[src/rtl/conv_pkg.sv]
// Shared types and width helpers for the streaming 3x3 convolution engine.
package conv_pkg;

  localparam int unsigned TAPS = 9;

  typedef enum logic [2:0] {
    S_IDLE,
    S_LOAD,
    S_SCAN,
    S_DRAIN,
    S_DONE
`ifdef CONV_CLEAR_BORDER_EN
    , S_BORDER
`endif
  } state_t;

  function automatic int unsigned addr_w(input int unsigned n);
    return (n <= 1) ? 1 : $clog2(n);
  endfunction

  function automatic int unsigned kaddr_w(input int unsigned num_ker);
    return addr_w(TAPS * num_ker);
  endfunction

  function automatic int unsigned sum_w(input int unsigned pix_w, input int unsigned coef_w);
    return pix_w + coef_w + 5;
  endfunction

endpackage

[src/rtl/conv_line_buffer.sv]
// Two row-delay lines for the 3x3 window: row_m1 is row y-1, row_m2 is row y-2 at column col.
module conv_line_buffer
  import conv_pkg::*;
#(
  parameter int unsigned IMG_W = 128,
  parameter int unsigned PIX_W = 3
) (
  input  logic                       clk_proc,
  input  logic                       wr_en,
  input  logic [addr_w(IMG_W)-1:0]   col,
  input  logic [PIX_W-1:0]           din,
  output logic [PIX_W-1:0]           row_m1,
  output logic [PIX_W-1:0]           row_m2
);

  logic [PIX_W-1:0] line0 [IMG_W];
  logic [PIX_W-1:0] line1 [IMG_W];

  assign row_m1 = line0[col];
  assign row_m2 = line1[col];

  // Read-before-write at the same column turns the pair into a two-row delay.
  always_ff @(posedge clk_proc) begin
    if (wr_en) begin
      line0[col] <= din;
      line1[col] <= line0[col];
    end
  end

endmodule

[src/rtl/conv_stream_engine.sv]
// Streaming 3x3 convolution over a raster-scanned source frame, written to a destination RAM.
// Optional CONV_CLEAR_BORDER_EN adds a BORDER pass that zeroes the destination frame edge.
module conv_stream_engine
  import conv_pkg::*;
#(
  parameter int unsigned IMG_W      = 128,
  parameter int unsigned IMG_H      = 128,
  parameter int unsigned PIX_W      = 3,
  parameter int unsigned COEF_W     = 5,
  parameter int unsigned NUM_KER    = 4,
  parameter int unsigned NORM_SHIFT = 0
) (
  input  logic                          clk_proc,
  input  logic                          rst,
  input  logic                          start,
  input  logic [addr_w(NUM_KER)-1:0]    ker_sel,
  output logic [kaddr_w(NUM_KER)-1:0]   ker_addr,
  input  logic signed [COEF_W-1:0]      ker_din,
  output logic [addr_w(IMG_W)-1:0]      src_x_addr,
  output logic [addr_w(IMG_H)-1:0]      src_y_addr,
  input  logic [PIX_W-1:0]              src_din,
  output logic                          we,
  output logic [addr_w(IMG_W)-1:0]      dst_x_addr,
  output logic [addr_w(IMG_H)-1:0]      dst_y_addr,
  output logic [PIX_W-1:0]              dst_dout,
  output logic                          busy,
  output logic                          done,
  output logic                          en_vga
);

  localparam int unsigned XW    = addr_w(IMG_W);
  localparam int unsigned YW    = addr_w(IMG_H);
  localparam int unsigned SW    = addr_w(NUM_KER);
  localparam int unsigned KW    = kaddr_w(NUM_KER);
  localparam int unsigned SUMW  = sum_w(PIX_W, COEF_W);
  localparam int unsigned PRODW = PIX_W + 1 + COEF_W;
  localparam logic signed [SUMW-1:0] PIX_MAX = SUMW'((2 ** PIX_W) - 1);

  state_t state, state_nxt;

  logic [SW-1:0]            sel_q;
  logic [3:0]               lcnt;
  logic [XW-1:0]            x_cnt;
  logic [YW-1:0]            y_cnt;
  logic signed [COEF_W-1:0] coef [TAPS];
  logic                     scan_last;

  assign scan_last = (state == S_SCAN) && (x_cnt == XW'(IMG_W - 1)) && (y_cnt == YW'(IMG_H - 1));

`ifdef CONV_CLEAR_BORDER_EN
  localparam int unsigned BORDER_N = 2 * IMG_W + 2 * IMG_H - 4;
  localparam int unsigned BW       = addr_w(BORDER_N);

  logic [BW-1:0]  bcnt;
  logic [31:0]    bidx;
  logic [XW-1:0]  bx;
  logic [YW-1:0]  by;
`endif

  // ---------------- FSM ----------------
  always_ff @(posedge clk_proc) begin
    if (rst) state <= S_IDLE;
    else     state <= state_nxt;
  end

  always_comb begin
    state_nxt = state;
    case (state)
      S_IDLE:  if (start) state_nxt = S_LOAD;
      S_LOAD:  if (lcnt == 4'd9) state_nxt = S_SCAN;
      S_SCAN:  if (scan_last) state_nxt = S_DRAIN;
      S_DRAIN: begin
        if (lcnt == 4'd2) begin
`ifdef CONV_CLEAR_BORDER_EN
          state_nxt = S_BORDER;
`else
          state_nxt = S_DONE;
`endif
        end
      end
`ifdef CONV_CLEAR_BORDER_EN
      S_BORDER: if (bcnt == BW'(BORDER_N - 1)) state_nxt = S_DONE;
`endif
      S_DONE:  state_nxt = S_IDLE;
      default: state_nxt = S_IDLE;
    endcase
  end

  // ---------------- Counters and kernel select ----------------
  always_ff @(posedge clk_proc) begin
    if (rst) begin
      sel_q <= '0;
      lcnt  <= '0;
      x_cnt <= '0;
      y_cnt <= '0;
    end else begin
      case (state)
        S_IDLE: begin
          lcnt <= '0;
          if (start) sel_q <= SW'(32'(ker_sel) % NUM_KER);
        end
        S_LOAD:  lcnt <= (lcnt == 4'd9) ? '0 : lcnt + 4'd1;
        S_SCAN: begin
          if (x_cnt == XW'(IMG_W - 1)) begin
            x_cnt <= '0;
            y_cnt <= (y_cnt == YW'(IMG_H - 1)) ? '0 : y_cnt + YW'(1);
          end else begin
            x_cnt <= x_cnt + XW'(1);
          end
        end
        S_DRAIN: lcnt <= (lcnt == 4'd2) ? '0 : lcnt + 4'd1;
        default: lcnt <= '0;
      endcase
    end
  end

  // Coefficient i arrives one cycle after its address, i.e. while lcnt == i+1.
  always_ff @(posedge clk_proc) begin
    if (state == S_LOAD && lcnt != 4'd0) coef[lcnt - 4'd1] <= ker_din;
  end

  always_comb begin
    ker_addr = '0;
    if (state == S_LOAD && lcnt < 4'd9) ker_addr = KW'(32'(sel_q) * TAPS + 32'(lcnt));
  end

  assign src_x_addr = x_cnt;
  assign src_y_addr = y_cnt;

  // ---------------- Pipeline: data return, window, MAC/clamp ----------------
  logic          v1, v2;
  logic [XW-1:0] x1, x2;
  logic [YW-1:0] y1, y2;
  logic [PIX_W-1:0] row_m1, row_m2;
  logic [PIX_W-1:0] win [TAPS];

  always_ff @(posedge clk_proc) begin
    if (rst) begin
      v1 <= 1'b0;
      v2 <= 1'b0;
      x1 <= '0;
      y1 <= '0;
      x2 <= '0;
      y2 <= '0;
    end else begin
      v1 <= (state == S_SCAN);
      x1 <= x_cnt;
      y1 <= y_cnt;
      v2 <= v1;
      x2 <= x1;
      y2 <= y1;
    end
  end

  conv_line_buffer #(
    .IMG_W (IMG_W),
    .PIX_W (PIX_W)
  ) u_line_buffer (
    .clk_proc (clk_proc),
    .wr_en    (v1),
    .col      (x1),
    .din      (src_din),
    .row_m1   (row_m1),
    .row_m2   (row_m2)
  );

  // Window index r*3+c: row 0 is y-2 (top), column 0 is x-2 (left).
  always_ff @(posedge clk_proc) begin
    if (v1) begin
      for (int unsigned r = 0; r < 3; r++) begin
        win[r*3]     <= win[r*3 + 1];
        win[r*3 + 1] <= win[r*3 + 2];
      end
      win[2] <= row_m2;
      win[5] <= row_m1;
      win[8] <= src_din;
    end
  end

  logic signed [PRODW-1:0] prod;
  logic signed [SUMW-1:0]  acc;
  logic signed [SUMW-1:0]  shifted;
  logic [PIX_W-1:0]        clamped;

  always_comb begin
    prod = '0;
    acc  = '0;
    for (int unsigned i = 0; i < TAPS; i++) begin
      prod = PRODW'($signed({1'b0, win[i]})) * PRODW'(coef[i]);
      acc  = acc + SUMW'(prod);
    end
    shifted = acc >>> NORM_SHIFT;
    if (shifted[SUMW-1])          clamped = '0;
    else if (shifted > PIX_MAX)   clamped = '1;
    else                          clamped = shifted[PIX_W-1:0];
  end

  logic             we_q;
  logic [XW-1:0]    dx_q;
  logic [YW-1:0]    dy_q;
  logic [PIX_W-1:0] dout_q;

  always_ff @(posedge clk_proc) begin
    if (rst) begin
      we_q   <= 1'b0;
      dx_q   <= '0;
      dy_q   <= '0;
      dout_q <= '0;
    end else begin
      we_q   <= v2 && (x2 >= XW'(2)) && (y2 >= YW'(2));
      dx_q   <= x2 - XW'(1);
      dy_q   <= y2 - YW'(1);
      dout_q <= clamped;
    end
  end

  // ---------------- Border clear and output selection ----------------
`ifdef CONV_CLEAR_BORDER_EN
  always_ff @(posedge clk_proc) begin
    if (rst || state != S_BORDER) bcnt <= '0;
    else                          bcnt <= bcnt + BW'(1);
  end

  // Order: top row, bottom row, left column, right column (corners only in the rows).
  always_comb begin
    bidx = 32'(bcnt);
    bx   = '0;
    by   = '0;
    if (bidx < IMG_W) begin
      bx = XW'(bidx);
    end else if (bidx < 2 * IMG_W) begin
      bx = XW'(bidx - IMG_W);
      by = YW'(IMG_H - 1);
    end else if (bidx < 2 * IMG_W + IMG_H - 2) begin
      by = YW'(bidx - 2 * IMG_W + 1);
    end else begin
      bx = XW'(IMG_W - 1);
      by = YW'(bidx - (2 * IMG_W + IMG_H - 2) + 1);
    end
  end

  always_comb begin
    we         = we_q;
    dst_x_addr = dx_q;
    dst_y_addr = dy_q;
    dst_dout   = dout_q;
    if (state == S_BORDER) begin
      we         = 1'b1;
      dst_x_addr = bx;
      dst_y_addr = by;
      dst_dout   = '0;
    end
  end
`else
  assign we         = we_q;
  assign dst_x_addr = dx_q;
  assign dst_y_addr = dy_q;
  assign dst_dout   = dout_q;
`endif

  assign busy   = (state != S_IDLE);
  assign done   = (state == S_DONE);
  assign en_vga = !busy;

endmodule

[config.mk]
export PLATFORM = ihp-sg13g2
export DESIGN_NAME = conv_stream_engine
export DESIGN_NICKNAME = d
export VERILOG_FILES = /design/src/rtl/conv_pkg.sv /design/src/rtl/conv_line_buffer.sv /design/src/rtl/conv_stream_engine.sv
export SDC_FILE = /design/constraint.sdc
export NUM_CORES = 1
export LEC_CHECK = 0
export ABC_CLOCK_PERIOD_IN_PS = 4700
export BUFFER_PORTS_ARGS = -buffer_cell sg13g2_buf_1
export CORE_UTILIZATION = 63
export CTS_BUF_LIST = sg13g2_buf_4 sg13g2_buf_8 sg13g2_buf_16
export DETAILED_ROUTE_END_ITERATION = 12
export GPL_ROUTABILITY_DRIVEN = 0
export PLACE_DENSITY = 0.87
export SETUP_SLACK_MARGIN = 0.15
export SYNTH_ARGS = -nofsm -noshare
export SYNTH_HDL_FRONTEND = slang
export SYNTH_SLANG_ARGS = --single-unit
[constraint.sdc]
create_clock -name clk_proc -period 4.7 [get_ports clk_proc]
set_input_delay 0.94 -clock clk_proc [delete_from_list [all_inputs] [get_ports clk_proc]]
set_output_delay 0.94 -clock clk_proc [all_outputs]
set_load 0.02 [all_outputs]
# ---- Word level (Yosys, flattened, before mapping)
# Memory sizes are Yosys's and may differ from the RTL's. A register that Yosys moved wholly into a read port is not among the register bits.
# Cells that the tools add are included.
dict set report op_classes {
  mux 18
  addsub 15
  order_cmp 4
  multipliers 10
  n_reduce_logical 14
  n_eq_ne 12
}
# cell n
set op_table {}
lappend op_table {{4-bit by 5-bit multiplier with 9-bit output} 9}
lappend op_table {{13-bit by 9-bit adder with 13-bit output} 4}
lappend op_table {{7-bit two-way mux} 4}
lappend op_table {{3-bit two-way mux} 5}
lappend op_table {{7-bit by 1-bit adder with 7-bit output (second input constant)} 2}
lappend op_table {{7-bit equality test (second input constant)} 2}
lappend op_table {{7-bit by 2-bit >= comparator with 1-bit output (second input constant)} 2}
lappend op_table {{7-bit by 1-bit subtractor with 7-bit output (second input constant)} 2}
lappend op_table {{12-bit by 9-bit adder with 13-bit output} 1}
lappend op_table {{13-bit by 4-bit greater-than comparator with 1-bit output (second input constant)} 1}
lappend op_table {{11-bit by 9-bit adder with 12-bit output} 1}
lappend op_table {{3-bit one-hot mux with 4 select lines} 1}
lappend op_table {{4-bit one-hot mux with 3 select lines} 1}
lappend op_table {{10-bit by 9-bit adder with 11-bit output} 1}
lappend op_table {{9-bit by 9-bit adder with 10-bit output} 1}
lappend op_table {{4-bit two-way mux} 2}
lappend op_table {{2-bit != test (second input constant)} 4}
lappend op_table {{6-bit by 4-bit adder with 6-bit output} 1}
lappend op_table {{3-bit by 2-bit equality test with 1-bit output (second input constant)} 2}
lappend op_table {{1-bit logical AND} 6}
lappend op_table {{2-bit by 4-bit multiplier with 6-bit output (second input constant)} 1}
lappend op_table {{6-bit two-way mux} 1}
lappend op_table {{4-bit by 1-bit adder with 4-bit output (second input constant)} 1}
lappend op_table {{4-bit by 2-bit equality test with 1-bit output (second input constant)} 1}
lappend op_table {{13 further kinds} 17}
dict set report totals {
  elab_cells 92
  ramBits 840
  n_memories 4
  inputBits 13
  out_inout_bits 41
  reg_bits 71
}
# name words word_bits read_ports rd_ports_with_merged_regs write_ports line
set memory_table {}
lappend memory_table {u_line_buffer.line0 128 3 1 1 1 conv_line_buffer.sv:16} ;# logic [PIX_W-1:0] line0 [IMG_W];
lappend memory_table {u_line_buffer.line1 128 3 1 1 1 conv_line_buffer.sv:17} ;# logic [PIX_W-1:0] line1 [IMG_W];
lappend memory_table {coef 9 5 9 0 1 conv_stream_engine.sv:45} ;# logic signed [COEF_W-1:0] coef [TAPS];
lappend memory_table {win 9 3 9 0 9 conv_stream_engine.sv:135} ;# logic [PIX_W-1:0] win [TAPS];

# ---- Logic depth before layout (Yosys ltp)
# Gate-level depths: netlist of run 1.
dict set report logic_depth {
  word_depth 11
  mapped_depth 29
  depth_no_buf 20
}

# ---- By module
# Synthesis of run 1 repeated with hierarchy kept, for this count alone.
dict set report unflattened {
  hier_cells 5330
  area_unflattened_um2 95127.2
}
# module area_each_um2 seq_area_each_um2 instances cells_per_inst
set modules_own_cells {}
lappend modules_own_cells {conv_line_buffer 67562.8 37623.4 1 3197}
lappend modules_own_cells {conv_stream_engine 27564.4 7005.4 1 2133}

# ---- Worst setup path after synthesis of run 1
# No wires, ideal clock.
dict set report synth_timing {
  path_kind {reg2reg}
  from {memory coef[1][3]}
  to {register dout_q[0] (netlist: dst_dout[0])}
  path_buffers 6
  path_slack_ps 1391
  period_less_slack_ps 3309
  stages_incl_launch_ff 27
  arrival_time_ps 3171
  t_required_ps 4562
  setup_ps 138
  cell_sequence {dfrbpq_1 -> buf_8 -> and4_2 -> buf_8 -> and4_1 -> buf_4 -> nand3b_1 -> nor2_1 -> a221oi_1 -> xnor2_1 -> xnor2_1 -> xnor2_1 -> or3_1 -> buf_2 -> nand3_1 -> and3_1 -> or4_1 -> buf_2 -> a21oi_1 -> or3_2 -> a22oi_1 -> or4_2 -> buf_8 -> a21oi_2 -> o21ai_1 -> a21o_1 -> a221oi_1}
}
# item line
set synth_rtl {}
lappend synth_rtl {{start, declared} conv_stream_engine.sv:45}
lappend synth_rtl {{end signal, assigned} conv_stream_engine.sv:213} ;# dout_q <= clamped;
lappend synth_rtl {{end, declared} conv_stream_engine.sv:201} ;# logic [PIX_W-1:0] dout_q;

==> run metrics, run 1 <==
PortBufs=between 50 and 60; most frequent cells in the layout=911 x dfrbpq_1, 911 x tiehi, 710 x mux2_1, 468 x a22oi_1, 436 x buf_1; Req. time, crit path=around 5000 ps; Clock Pin Slew Worst Setup and Hold Paths=roughly 30 ps; fin crit period=3900 ps; synthesized instance count=approximately 5000; Placed Cells=5673; vias in the first global route=between 30000 and 40000; Syn Area/Cell=18.1 sq um; hold_sp=y1[4]; num rows=99; FILL cells=~5400; Final Net Count=around 5900; via-per-instance ratio=approximately 7.2; largest net degree at the start of global routing=17; Pre-antenna DRT Iters=5; first-pass GRT wire length=around 310000 um; Main synth FF type=dfrbpq_1; headroom to the max-slew limit=between 50 and 60%; Seq/Total Area, Yosys=around half; Worst Path Class, Setup=reg -> reg; Synth area leaders=dfrbpq_1 50%, mux2_1 14%, a22oi_1 5.7%; post-synth top area share=49.9%; Syn-to-layout area delta=13.8%; Root Driver=buf_16; maximum VDD drop=~89 mV; via count=between 40000 and 50000; leading area contributor after synthesis=dfrbpq_1; Tap Cells=0; Final setup viols=0; setup_tns=0 ps; non-filler cells in the finished layout=~5900; RSZ-0062 raised after global routing=false; Metal4 wire len=between 20000 and 30000 um; Total Routing Usage GR=about 16%; worst r2r src=win[0][19]; diode count=0; critical path arrival=roughly 4200 ps; crit end category=flip-flop; Die Footprint=around 0.17 sq mm; CTS Buf Count=between 150 and 200; final core utilization=~72%; Tcrit/Tclk final=83.0%; Metal2 wire length=approximately 100000 um; routed len/inst=around 36 um; Leak=around 3200 nW; # clock sinks=a little over 900; failing checks=max-fanout violations; Pwr Density=325 mW/mm^2; Post-Syn Area=between 0.08 and 0.09 sq mm; H-tree depth=5; max-fanout violation count=1; Layout Skew=between 30 and 40 ps; Clock Latency Late Sink=420 ps; worst-margin pin slew=between 1000 and 1500 ps; # IOs=54; DR DRC count=0; Crit Path Max Fanout=8; routed wl Metal3=just over 80000 um; share of cells above drive strength 1=between 3 and 4%; FF+latch count, synth=slightly above 900; post-cts sizing count=0; Initial DRC Count=just under 4000; post-DP HPWL=138000 um; final hold slack=roughly 260 ps; initial cell density of the core=between 60 and 70%; Worst Hold Class=reg -> reg; yosys warns=2; Die Ht=between 400 and 500 um; MaxCap Viol Count=0; initial antenna violation count=0; post-cts hold buffer count=0; final antenna-violating net count=0; Max Freq=~0.26 GHz; TritonCTS clock tree=built; DR top layer=Metal5; gr ovfl total=0; crit path from=win[0][19]; Final Max Slew Viols=0; status=finished with violations; Die X-Extent=approximately 410 um; Post-Route WL=between 200000 and 250000 um; Clock Path Buffers=4; core area=between 0.1 and 0.15 sq mm; synth unique cells=between 40 and 50; crit path launch type=flip-flop; setup bufs post-CTS=0; Final Hold Fails=0
-- where the power goes --
part / switching [mW] / total (mW) / internal, mW
sequential: 0.164 / 11.0 / 10.8
clock: 2.65 / 8.13 / 5.48
combinational: 8.12 / 14.0 / 5.84
-- metal layers --
| layer | up-vias | global-route usage [%] |
|---|---|---|
| Metal1 | 18800 | - |
| Metal2 | 20200 | 40.5 |
| Metal3 | 3217 | 21.8 |
| Metal4 | 88 | 2.62 |
| Metal5 | - | 0 |
-- worst paths after layout --
check,endpoint,slack [ps],cells after the start
min reg2reg,y2[4],260,1
max reg2reg,dst_dout[2],800,22
max,dst_dout[2],800,22
min,y2[4],260,1
-- cell families after synthesis --
logic type | count (synthesis) | synth area share (%)
xor+xnor | 307 | 4.98
compound gates | 993 | 11.4
flops | 911 | 49.9
buf+inv | 711 | 6.69
mux | 711 | 14.4
other cells | 1 | 0.00811
simple gates | 1321 | 12.6
-- final cells by class --
| cell class | count | area (sq um) | area share [%] |
|---|---|---|---|
| Clock buffer | 177 | 8030 | 7.88 |
| Clock inverter | 1 | 5.44 | 0.00534 |
| Inverter | 63 | 343 | 0.337 |
| Multi-Input combinational cell | 3332 | 38900 | 38.2 |
| Sequential cell | 911 | 44600 | 43.8 |
| Tie cell | 911 | 6610 | 6.49 |
| Timing Repair Buffer | 456 | 3370 | 3.31 |
-- flip-flops by register name, indices dropped and copies added (netlist names), 2 cells and up --
name / count
dst_dout: 3
x1: 7
state: 3
u_line_buffer.line0: 384
lcnt: 4
y1: 7
win: 27
sel_q: 2
u_line_buffer.line1: 384
src_y_addr: 7
x2: 7
src_x_addr: 7
dst_y_addr: 7
dst_x_addr: 7
coef: 45
y2: 7
-- worst max-delay path: stages, from the launching register on --
cell and delay, ps:
dfrbpq_1 190, buf_1 150, buf_1 190, xor2_1 200, a21oi_1 130, o21ai_1 330, nand2_1 170, xnor2_1 220
a21o_1 140, nand3_1 130, and4_1 130, o21ai_1 140, nand3_1 180, and3_1 130, or4_1 240, a21oi_1 140
or3_2 130, a22oi_1 100, or4_2 290, a21oi_2 70, o21ai_1 60, a21o_1 130, a221oi_1 140
-- Yosys cell counts, types with 63 or more instances --
master	number
a21oi_1	224
a22oi_1	468
o21ai_1	216
nand4_1	135
mux2_1	710
xnor2_1	204
nor2_1	388
nor2b_1	75
xor2_1	103
nand2_1	354
inv_1	63
buf_1	518
dfrbpq_1	911
and2_1	74
-- through the flow --
step | power (mW) | cell area (sq um) | setup slack [ps]
4_1_cts | 32.8 | 102000 | 902
2_1_floorplan | 23.5 | 96100 | 1390
3_3_place_gp | 24.5 | 93800 | 1010
3_5_place_dp | 24.7 | 93800 | 918
6_report | 33.1 | 102000 | 801
5_1_grt | 34.4 | 102000 | 496
Power figures use the tool's default switching activity.
==> inputs of run 2 (changes only) <==
--- a/config.mk
+++ b/config.mk
@@ -5,7 +5,7 @@
 export SDC_FILE = /design/constraint.sdc
 export NUM_CORES = 1
 export LEC_CHECK = 0
-export ABC_CLOCK_PERIOD_IN_PS = 4700
+export ABC_CLOCK_PERIOD_IN_PS = 3750
 export BUFFER_PORTS_ARGS = -buffer_cell sg13g2_buf_1
 export CORE_UTILIZATION = 63
 export CTS_BUF_LIST = sg13g2_buf_4 sg13g2_buf_8 sg13g2_buf_16
==> constraint.sdc (replaced) <==
create_clock -name clk_proc -period 3.75 [get_ports clk_proc]
set_input_delay 0.75 -clock clk_proc [delete_from_list [all_inputs] [get_ports clk_proc]]
set_output_delay 0.75 -clock clk_proc [all_outputs]
set_load 0.02 [all_outputs]
==> run 2 against run 1 <==
  * The flow still finishes with violations (max-fanout violations)
  * First-iteration DRC count grew 3.8%
  * Sequential cell count stayed put
  * Count of clock-buffer cells in the layout unchanged
  * Register-to-register slack got worse by 570 ps
  * Critical path type unchanged
  * Sequential share of layout area shrank 0.69 points
  * Setup slack got worse by 570 ps
  * Critical path depth decreased by 1
  * Cell area up 1.7%
  * Maximum frequency rose by 11%
  * Total power grew 30%
  * Global-route usage is essentially flat
==> run metrics, run 2 (same netlist as run 1, synthesis figures left out) <==
crit path from=win[0][9]; Clock Path Buffers=4; Clock Latency Late Sink=approximately 410 ps; crit end category=flip-flop; worst reg2reg path depth=21; via-per-instance ratio=a little over 7; Initial DRC Count=4109; Pre-antenna DRT Iters=5; via count=approximately 43000; gr ovfl total=0; diode count=0; TritonCTS clock tree=built; Worst Path Class, Setup=reg -> reg; initial antenna violation count=0; Pwr Density=approximately 420 mW/mm^2; Final Net Count=6012; max-fanout violation count=1; MaxCap Viol Count=0; Final setup viols=0; maximum VDD drop=around 65 mV; first-pass GRT wire length=approximately 310000 um; worst-margin pin slew=between 1000 and 1500 ps; dpl ws=between 40 and 50 ps; PortBufs=53; status=finished with violations; Final Max Slew Viols=0; Tap Cells=0; largest net degree at the start of global routing=17; Placed Cells=between 5000 and 6000; routed len/inst=35.6 um; FF-to-FF End=dst_dout[0]; Root Driver=buf_16; setup_tns=0 ps; H-tree depth=5; critical path cell sequence=buf_8 -> nand2_2 -> xnor2_1 -> xor2_1 -> a21o_1 -> a221oi_1 -> xnor2_1 -> xnor2_1 -> xnor2_1 -> or3_1 -> nand3_1 -> and3_1 -> or4_1 -> and3_1 -> o21ai_1 -> a22oi_1 -> or4_2 -> a21oi_2 -> o21ai_1 -> a21o_1 -> a221oi_1; reg-to-reg slack, setup=about 230 ps; Crit Path Max Fanout=8; post-DP HPWL=about 140000 um; Tcrit/Tclk final=93.7%; Layout Skew=between 15 and 20 ps; Total Routing Usage GR=roughly 16%; fin crit period=~3500 ps; share of cells above drive strength 1=under 10%; Crit path largest cell delay=around 300 ps; Worst Hold Class=reg -> reg; non-filler cells in the finished layout=roughly 6000; Syn-to-layout area delta=15.7%; initial cell density of the core=a little under two thirds; crit path launch type=flip-flop; num rows=99; worst r2r src=win[0][9]; Worst Setup EP=dst_dout[0]; CTS Buf Count=between 150 and 200; Clock Pin Slew Worst Setup and Hold Paths=30 ps; final setup margin=around 230 ps; commonest non-fill, non-tap cell in the layout=tiehi; critical path arrival=3780 ps; Die Footprint=0.170 sq mm; Post-Route WL=between 200000 and 250000 um; final hold slack=258 ps; vias in the first global route=between 40000 and 50000; core area=roughly 0.14 sq mm; Critical-path top delay cell=or4_2; Leak=3170 nW; final antenna-violating net count=0; Max Freq=roughly 0.28 GHz; Tot Pwr=~43 mW; Die X-Extent=around 410 um; Die Ht=just over 400 um; post-cts hold buffer count=0; DR DRC count=0; Req. time, crit path=~4000 ps; Final Hold Fails=0; headroom to the max-slew limit=a little over half; top flop regs=u_line_buffer.line0 (384), u_line_buffer.line1 (384), coef (45); RSZ-0062 raised after global routing=true; # IOs=54; most frequent cells in the layout=911 x tiehi, 890 x dfrbpq_1, 710 x mux2_1, 504 x buf_1, 468 x a22oi_1; most frequent CP cell=xnor2_1; # clock sinks=911; failing checks=max-fanout violations
[run 2: cell types whose count changed in the layout (fill, tap and decap cells not counted), moves of 11 or more]
cell | previous run | this run
buf_1 | 436 | 504
buf_4 | 0 | 17
buf_2 | 18 | 83
dfrbpq_2 | 0 | 21
dfrbpq_1 | 911 | 890
buf_8 | 2 | 13
[run 2: through the flow]
stage               cell area [sq um]  utilization (%)
global route                   104000             73.5
CTS                            102000             72.7
global placement                94300             67.0
detailed placement              94300             67.0
finish                         104000             73.5
floorplan                       96100                -
[run 2: layer usage]
metal	up-vias	global-route usage [%]	wire [um]
Metal1	19200	-	-
Metal2	20300	39.9	103000
Metal3	3126	22.1	83600
Metal4	93	2.61	25900
Metal5	-	0.0798	1010
[run 2: how the worst min path moves through the flow]
stage,from,endpoint,depth (start not counted)
2_1_floorplan,y1[0],y2[0],1
3_3_place_gp,y1[5],y2[5],1
3_5_place_dp,y1[5],y2[5],1
4_1_cts,y1[2],y2[2],1
5_1_grt,y1[2],y2[2],1
6_report,y1[2],y2[2],1
[run 2: timing repair]
action,in CTS,in global routing
resized for setup,1,84
setup buffers,3,119
hold endpoints to repair,0,0
cloned,0,0
pin swaps,2,117
setup endpoints to repair,3,3
[run 2: cell type report]
| cell class | count | area (sq um) |
|---|---|---|
| flip-flops and latches | 911 | 44700 |
| clock buffers | 177 | 8030 |
| clock inverters | 1 | 5.44 |
| inverters | 63 | 345 |
| tie cells | 911 | 6610 |
| multi-input cells | 3332 | 38900 |
| repair buffers | 617 | 4960 |
| fillers | 5236 | 37300 |
[run 2: critical path, delay by kind of cell (launching register included)]
kind | cells | cell delay, ps
xor gates and xnor gates | 5 | 890
and+or+nand+nor | 7 | 1100
DFF | 1 | 250
buffers and inverters | 1 | 130
AOI/OAI and AO/OA | 8 | 1010
[run 2: report_power, final]
group / total [mW] / internal (mW) / switching (mW)
clock: 10.2 / 6.87 / 3.29
sequential: 13.8 / 13.6 / 0.250
combinational: 19.1 / 8.35 / 10.8
total: 43.1 / 28.8 / 14.3
